--- src/rtl/rs_issue.sv ---
// Reservation station with tag wakeup and MSB-priority select.
// One dispatch and one issue per cycle; selection from registered state.
module rs_issue #(
   parameter int RS_SIZE = 8,
   parameter int TAG_W   = 6,
   parameter int PAY_W   = 32
) (
   input  logic                         clock,
   input  logic                         reset,
   input  logic                         dispatch_valid,
   output logic                         dispatch_ready,
   input  logic [TAG_W-1:0]             dispatch_src1,
   input  logic [TAG_W-1:0]             dispatch_src2,
   input  logic                         dispatch_rdy1,
   input  logic                         dispatch_rdy2,
   input  logic [TAG_W-1:0]             dispatch_dest,
   input  logic [PAY_W-1:0]             dispatch_payload,
   input  logic                         cdb_valid,
   input  logic [TAG_W-1:0]             cdb_tag,
   output logic                         issue_valid,
   input  logic                         issue_ready,
   output logic [TAG_W-1:0]             issue_dest,
   output logic [PAY_W-1:0]             issue_payload,
   output logic [$clog2(RS_SIZE):0]     free_count
);

   localparam int IW = $clog2(RS_SIZE);
   localparam int CW = IW + 1;

   logic [RS_SIZE-1:0] r_valid;
   logic [RS_SIZE-1:0] r_rdy1;
   logic [RS_SIZE-1:0] r_rdy2;
   logic [TAG_W-1:0]   r_src1 [RS_SIZE];
   logic [TAG_W-1:0]   r_src2 [RS_SIZE];
   logic [TAG_W-1:0]   r_dest [RS_SIZE];
   logic [PAY_W-1:0]   r_pay  [RS_SIZE];

   logic [RS_SIZE-1:0] w_elig;
   logic [IW-1:0]      w_alloc_idx;
   logic               w_alloc_any;
   logic [IW-1:0]      w_iss_idx;
   logic               w_iss_any;
   logic [CW-1:0]      w_used;
   logic               w_disp_fire;
   logic               w_iss_fire;
   logic               w_byp1;
   logic               w_byp2;

   assign w_elig = r_valid & r_rdy1 & r_rdy2;

   // Highest-index free slot, highest-index eligible slot, occupancy count
   always_comb begin
      w_alloc_idx = '0;
      w_alloc_any = 1'b0;
      w_iss_idx   = '0;
      w_iss_any   = 1'b0;
      w_used      = '0;
      for (int i = 0; i < RS_SIZE; i++) begin
         if (!r_valid[i]) begin
            w_alloc_idx = IW'(i);
            w_alloc_any = 1'b1;
         end
         if (w_elig[i]) begin
            w_iss_idx = IW'(i);
            w_iss_any = 1'b1;
         end
         w_used = w_used + CW'(r_valid[i]);
      end
   end

   assign dispatch_ready = w_alloc_any;
   assign issue_valid    = w_iss_any;
   assign issue_dest     = w_iss_any ? r_dest[w_iss_idx] : '0;
   assign issue_payload  = w_iss_any ? r_pay[w_iss_idx] : '0;
   assign free_count     = CW'(RS_SIZE) - w_used;

   assign w_disp_fire = dispatch_valid && w_alloc_any;
   assign w_iss_fire  = w_iss_any && issue_ready;
   assign w_byp1      = cdb_valid && (dispatch_src1 == cdb_tag);
   assign w_byp2      = cdb_valid && (dispatch_src2 == cdb_tag);

   // Entry state: wakeup, issue clear, dispatch write (slots never collide)
   always_ff @(posedge clock) begin
      if (reset) begin
         r_valid <= '0;
         r_rdy1  <= '0;
         r_rdy2  <= '0;
         for (int i = 0; i < RS_SIZE; i++) begin
            r_src1[i] <= '0;
            r_src2[i] <= '0;
            r_dest[i] <= '0;
            r_pay[i]  <= '0;
         end
      end else begin
         for (int i = 0; i < RS_SIZE; i++) begin
            if (cdb_valid && r_valid[i] && (r_src1[i] == cdb_tag))
               r_rdy1[i] <= 1'b1;
            if (cdb_valid && r_valid[i] && (r_src2[i] == cdb_tag))
               r_rdy2[i] <= 1'b1;
         end
         if (w_iss_fire) begin
            r_valid[w_iss_idx] <= 1'b0;
            r_rdy1[w_iss_idx]  <= 1'b0;
            r_rdy2[w_iss_idx]  <= 1'b0;
         end
         if (w_disp_fire) begin
            r_valid[w_alloc_idx] <= 1'b1;
            r_src1[w_alloc_idx]  <= dispatch_src1;
            r_src2[w_alloc_idx]  <= dispatch_src2;
            r_rdy1[w_alloc_idx]  <= dispatch_rdy1 | w_byp1;
            r_rdy2[w_alloc_idx]  <= dispatch_rdy2 | w_byp2;
            r_dest[w_alloc_idx]  <= dispatch_dest;
            r_pay[w_alloc_idx]   <= dispatch_payload;
         end
      end
   end

endmodule

--- config.mk ---
export PLATFORM = asap7
export DESIGN_NAME = rs_issue
export DESIGN_NICKNAME = d
export VERILOG_FILES = /design/src/rtl/rs_issue.sv
export SDC_FILE = /design/constraint.sdc
export NUM_CORES = 1
export LEC_CHECK = 0
export ABC_AREA = 0
export BUFFER_PORTS_ARGS = -buffer_cell BUFx2_ASAP7_75t_R
export CAP_MARGIN = 20
export CORE_UTILIZATION = 45
export CORNER = TC
export CTS_CLUSTER_DIAMETER = 30
export DETAILED_ROUTE_END_ITERATION = 6
export PLACE_DENSITY = 0.75
export SLEW_MARGIN = 20
export SYNTH_ARGS = -nofsm -noshare
export SYNTH_HDL_FRONTEND = slang
export SYNTH_SLANG_ARGS = --single-unit
--- constraint.sdc ---
# times in ps, capacitances in fF
create_clock -name clock -period 470 [get_ports clock]
set_input_delay 70.5 -clock clock [delete_from_list [all_inputs] [get_ports clock]]
set_output_delay 70.5 -clock clock [all_outputs]
set_load 5 [all_outputs]
==> out/qor.txt, run 1 <==
Worst-Margin Slew: 208.9 ps
post-route clock skew: 10.58 ps
register bit count reported by yosys: 424
DR WL/cell: 3.036 microns
failing checks: negative setup slack
Relative slew margins: 34.72%
sequential area share after synthesis: 42.90%
DP Cell Count: 2369
Sinks on Clock Net: 424
commonest non-fill, non-tap cell in the layout: DFFHQNx1
core area: 634.6 sq um
PortBufs: 106
f_max: 1.888 GHz
P_leak: 302.5 nW
Antenna Nets Post-Route: 0
cells on worst reg2reg path: 8
count of different cell masters after synthesis: 34
Clock Root Buffer: BUFx8
Overall Global Routing Usage: 11.52%
layout cell share with drive strength beyond 1: 20.84%
Die Y: 27.31 microns
slack of the critical path: -59.76 ps
# DRC: 0
CP arrival: 459 ps
hold depth: 2
antenna cell count: 0
HPWL after DPL: 4176 microns
cts bufs inserted: 24
Skew-Pair Late Insertion Delay: 97 ps
DR pass1 iterations: 4
routed wire length: 7453 microns
crit path max fanout: 38
Final Hold Vio Count: 0
power share of the clock group: 38.1%
Die X: 27.31 microns
most frequent cells in the layout: DFFHQNx1 (422), INVx1 (418), AO32x1 (216), AO22x1 (200), OR3x1 (122)
die area: 745.6 sq um
initial detailed-routing violation count: 645
clock transition at the registers of the reported paths: 23 ps
crit path capture type: output port
Mean Syn Cell Area: 0.1320 sq um
Initial Util: 45.41%
PD cells: 6688 nW/um^2
Net Switching: 0.4878 mW
max cap viols: 0
RSZ-0062 raised after global routing: yes
Mapped Nets: 2250
synthesized instance count: 2183
status: complete, but fails checks
largest buffer count on any clock path: 3
Sw Ratio: 23.50%
CTS tree: built
clock period minus worst slack: 529.8 ps
std cell rows: 93
setup violators final: 41
crit share post-route: 112.7%
wire length on M2: 2500 microns
Congestion Overflow GR: 0
maximum vdd drop: 3.445 mV
first-pass GRT wire length: 10820 microns
final net count: 2272
Final Hold Slack: 1.818 ps
Comb power frac: 8.3%
post-route insts no fill: 2455
Syn Std Cell Area: 288.2 sq um
largest net degree at the start of global routing: 105
vias in the first global route: 19234
Sequential Power Share: 53.6%
H-tree Lvls: 1
Design Area, Final: 310.4 sq um
placed inst area: 292.1 sq um
M3 WL post-DR: 3586 microns
setup TNS: -2023 ps
Area Growth Syn to Fin: 7.715%
vias post-DR: 21433
DR vias/cell: 8.730
total power: 2.076 mW
pins over their slew limit: 0
WS Path Type: reg -> out
I/O Pins: 107
Int Power: 1.588 mW
Hold Crit Class: in -> reg
Yosys warnings: 1
Final GP Congestion: 0.5887
Required @ worst endpoint: 400 ps
Worst Setup Start Kind: register
WL M4: 1159 microns
[power by group through the flow]
| stage | Clock (mW) | Combinational, mW | Sequential (mW) |
|---|---|---|---|
| 2_1_floorplan | 0 | 0.123 | 1.15 |
| 3_3_place_gp | 0 | 0.159 | 1.15 |
| 3_5_place_dp | 0 | 0.161 | 1.15 |
| 4_1_cts | 0.790 | 0.167 | 1.11 |
| 5_1_grt | 0.819 | 0.177 | 1.11 |
| 6_report | 0.792 | 0.171 | 1.11 |
[sequential cells by signal, indices dropped and copies added (netlist names)]
name / flops
r_pay: 256
r_src2: 48
r_src1: 48
r_rdy2: 8
r_dest: 48
r_valid: 8
r_rdy1: 8
[critical path, stage by stage (launching register included)]
cell      delay, ps
DFFHQNx1         62
OA33x2           47
OA211x2          47
BUFx3            27
BUFx16f          27
OAI21x1          22
OA211x2          29
OR3x1            16
AND4x1           36
BUFx3            28
[layout make-up]
class / instances / area, sq um
clock inverter: 4 / 0.3791
clock buffer: 39 / 9.404
fill: 2998 / 324.2
inverter: 420 / 18.40
tap: 233 / 6.794
sequential: 424 / 123.7
timing repair buffer: 203 / 21.97
multi-input combinational: 1132 / 129.8
[metrics by stage]
stage	utilization, %	setup slack, ps
2_1_floorplan	-	47.93
4_1_cts	48.49	-44.72
6_report	48.92	-59.76
3_5_place_dp	46.02	33.82
5_1_grt	48.92	-63.46
3_3_place_gp	46.02	33.12
[path summary, 6_finish.rpt]
kind / slack [ps] / from / to
max: -60 / r_rdy2[7] / issue_dest[0]
max reg2reg: 50 / r_valid[6] / r_rdy2[2]
min: 2 / dispatch_payload[8] / r_pay[7][8]
min reg2reg: 66 / r_pay[7][1] / r_pay[7][1]
[cells in the mapped netlist (all sizes together)]
cell type	count	area share, %
XOR2	4	0.22
OR5	17	0.69
NAND2	97	2.9
AND2	6	0.18
AO21	89	2.7
NAND3	1	0.056
AND5	1	0.040
OR2	6	0.18
AOI21	6	0.24
AOI22	1	0.051
NOR3	3	0.17
DFFHQN	424	43
NOR2	15	0.46
AND3	8	0.24
INV	420	6.4
AOI211	2	0.12
OA211	77	3.1
OA33	5	0.25
OR3	122	3.7
BUF	210	5.9
OR4	19	0.68
XNOR2	102	5.7
AO22	200	9.1
AO32	217	8.8
FA	4	0.28
AND4	44	1.6
OAI21	78	3.2
OA21	4	0.14
OA222	1	0.061
[timing repair]
action / 4_1_cts / 5_1_grt
gates resized for setup: 69 / 21
endpoints found under the hold margin: 23 / 0
endpoints found under the setup margin: 42 / 43
gates cloned: 12 / 8
setup buffers: 12 / 4
hold buffers: 7 / 0
pin swaps: 16 / 34
[per-layer routing]
metal  part of all wire (%)  global-route usage [%]  vias up
M1                        -                       -     7700
M2                       34                   27.44    11594
M3                       48                   23.76     1954
M4                       16                   2.579      181
M5                      2.7                   2.197        4
M6                    0.027                       0        0
M7                        0                       0        -
[cells by family after synthesis]
logic type	count (synthesis)	share of synthesized area [%]
AOI/OAI and AO/OA	680	27.74
xor gates and xnor gates	106	5.899
adders and majority gates	4	0.2833
buffers and inverters	630	12.27
DFF	424	42.90
and+or+nand+nor	339	10.90
No activity file was read; power rests on OpenSTA's default activity.
==> run 2: changes to the inputs <==
CELL_PAD_IN_SITES_DETAIL_PLACEMENT = 1   (was default)
CELL_PAD_IN_SITES_GLOBAL_PLACEMENT = 2   (was default)
CORE_UTILIZATION = 42   (was 45)
PLACE_DENSITY = 0.93   (was 0.75)
RECOVER_POWER = 100   (was default)
==> out/qor.txt, run 2 (synthesis results as in run 1) <==
status: complete, but fails checks
failing checks: negative setup slack
Largest Register: r_pay
die area: 794.9 sq um (+6.6%)
WP buf/inv: 5 (+2)
PD cells: 6819 nW/um^2 (+2.0%)
PortBufs: 106 (unchanged)
vias post-DR: 21646 (+0.99%)
M3 WL post-DR: 3952 microns (+10%)
final net count: 2292 (+0.88%)
crit path capture type: output port
Required @ worst endpoint: 400 ps (about the same)
Sinks on Clock Net: 424 (unchanged)
Crit-path slowest cell: DFFHQNx1
cells on worst reg2reg path: 8 (unchanged)
WS Path Type: reg -> out
Antenna Nets Post-Route: 0 (unchanged)
initial detailed-routing violation count: 578 (-10%)
cts bufs inserted: 24 (unchanged)
DR pass1 iterations: 4 (unchanged)
most frequent cells in the layout: DFFHQNx1 (422), INVx1 (418), AO32x1 (216), AO22x1 (200), OR3x1 (122)
hold depth: 2 (unchanged)
Worst Setup Start Kind: register
cell class contributing the biggest share of worst-path delay: buffers and inverters
HPWL after DPL: 4453 microns (+6.6%)
Skew-Pair Late Insertion Delay: 97 ps (about the same)
maximum vdd drop: 3.530 mV (+2.5%)
Design Area, Final: 314.0 sq um (+1.1%)
M2 GRT Util: 25.79% (-1.6 points)
largest net degree at the start of global routing: 105 (unchanged)
I/O Pins: 107 (unchanged)
grt M3 use: 24.29% (+0.53 points)
Die X: 28.19 microns (+3.3%)
Initial Util: 42.54% (-2.9 points)
clock period minus worst slack: 534.3 ps (+4.584 ps)
Area Growth Syn to Fin: 8.945%
f_max: 1.871 GHz (-0.86%)
wire length on M2: 2778 microns (+11%)
most crowded layer after global routing: M2
largest buffer count on any clock path: 3 (unchanged)
H-tree Lvls: 1 (unchanged)
fillers: 4075 (+36%)
post-route insts no fill: 2483 (+1.1%)
slowest stage delay, CP: 59 ps (-2 ps)
Worst-Margin Slew: 209.4 ps (+0.5322 ps)
core area: 677.4 sq um (+6.8%)
clock transition at the registers of the reported paths: 20 ps (-4 ps)
max reg flops: 256 (unchanged)
first-pass GRT wire length: 11390 microns (+5.3%)
RSZ-0062 raised after global routing: yes
pins over their slew limit: 0 (unchanged)
placed inst area: 292.3 sq um (about the same)
Final GP Congestion: 0.5756 (-2.2%)
DP Cell Count: 2374 (+0.21%)
setup TNS: -2214 ps (-190.4 ps)
WL M4: 921 microns (-21%)
layout cell share with drive strength beyond 1: 21.59% (+0.75 points)
crit share post-route: 113.7% (+0.98 points)
Final Util: 46.34% (-2.6 points)
total power: 2.141 mW (+3.1%)
Congestion Overflow GR: 0 (unchanged)
crit path max fanout: 7 (-82%)
Relative slew margins: 34.55% (-0.17 points)
Clock Root Buffer: BUFx8
DR vias/cell: 8.718 (-0.15%)
commonest non-fill, non-tap cell in the layout: DFFHQNx1
setup violators final: 42 (+2.4%)
crit path cell chain: BUFx3 -> OR3x1 -> AO32x2 -> BUFx16f -> BUFx12f -> BUFx6f -> OAI21x1 -> OA211x2 -> OR3x1 -> AND4x1 -> BUFx3
std cell rows: 96 (+3.2%)
vias in the first global route: 20008 (+4.0%)
CP arrival: 464 ps (+5 ps)
slack of the critical path: -64.34 ps (-4.584 ps)
P_leak: 309.3 nW (+2.2%)
GR Layer Usage M4: 2.532% (-0.047 points)
# DRC: 0 (unchanged)
DR WL/cell: 3.162 microns (+4.2%)
critical path depth in cells: 11 (+2)
Hold Crit Class: in -> reg
routed wire length: 7851 microns (+5.3%)
Overall Global Routing Usage: 11.34% (-0.17 points)
CTS tree: built
antenna cell count: 0 (unchanged)
max cap viols: 0 (unchanged)
Die Y: 28.19 microns (+3.3%)
post-route clock skew: 9.896 ps (-0.6858 ps)
Final Hold Vio Count: 0 (unchanged)
[run 2: changes by cell type in the layout (fill, tap and decap cells not counted), sizes merged]
cell  previous run  this run
BUF            242       264
OR2              8         7
OA21             5         4
[run 2: area by class of cell]
cell class	instances	area [sq um]	area share, %
Clock buffer	39	10.40	3.311
Clock inverter	4	0.3645	0.1161
Inverter	420	18.40	5.861
Multi-Input combinational cell	1130	129.4	41.23
Sequential cell	424	123.7	39.39
Tap cell	241	7.028	2.238
Timing Repair Buffer	225	24.65	7.853
[run 2: final timing paths]
| check | to | slack, ps | from |
|---|---|---|---|
| worst max register to register | r_pay[4][28] | 20 | r_valid[6] |
| worst max-delay path | issue_payload[25] | -64 | r_rdy2[7] |
| worst min-delay path | r_pay[1][0] | 3 | dispatch_payload[0] |
| worst min register to register | r_pay[1][5] | 66 | r_pay[1][5] |
[run 2: metal layers]
| layer | vias up | share of wire [%] |
|---|---|---|
| M1 | 7737 | - |
| M2 | 12186 | 35 |
| M3 | 1525 | 50 |
| M4 | 190 | 12 |
| M5 | 4 | 2.4 |
| M6 | 4 | 0 |
| M7 | - | 0.089 |
[run 2: repair_timing]
action	CTS	global route
hold buffers	9	6
setup buffers	18	16
gates cloned	10	8
resized for setup	83	34
setup endpoints to repair	42	42
hold endpoints to repair	28	8
pin swaps	17	27
[run 2: worst reg2reg max path: cells and delay by family, from the launching register on]
family | cells | stage delay [ps]
and+or+nand+nor | 3 | 189
AOI/OAI and AO/OA | 3 | 131
DFF | 1 | 71
buffers and inverters | 2 | 49
[run 2: metrics by stage]
| step | hold WS, ps | setup slack, ps |
|---|---|---|
| after global routing | 0.07296 | -74.63 |
| after CTS | 0.3278 | -47.21 |
| after global placement | 65.60 | 4.706 |
| after detailed placement | 65.44 | -2.647 |
| after floorplan | 64.10 | 47.93 |
| final | 3.155 | -64.34 |
[run 2: where the power goes]
part	leakage, nW	switching [mW]	internal (mW)
combinational	199	0.102	0.0744
sequential	93.2	0.0121	1.10
clock	16.5	0.385	0.467
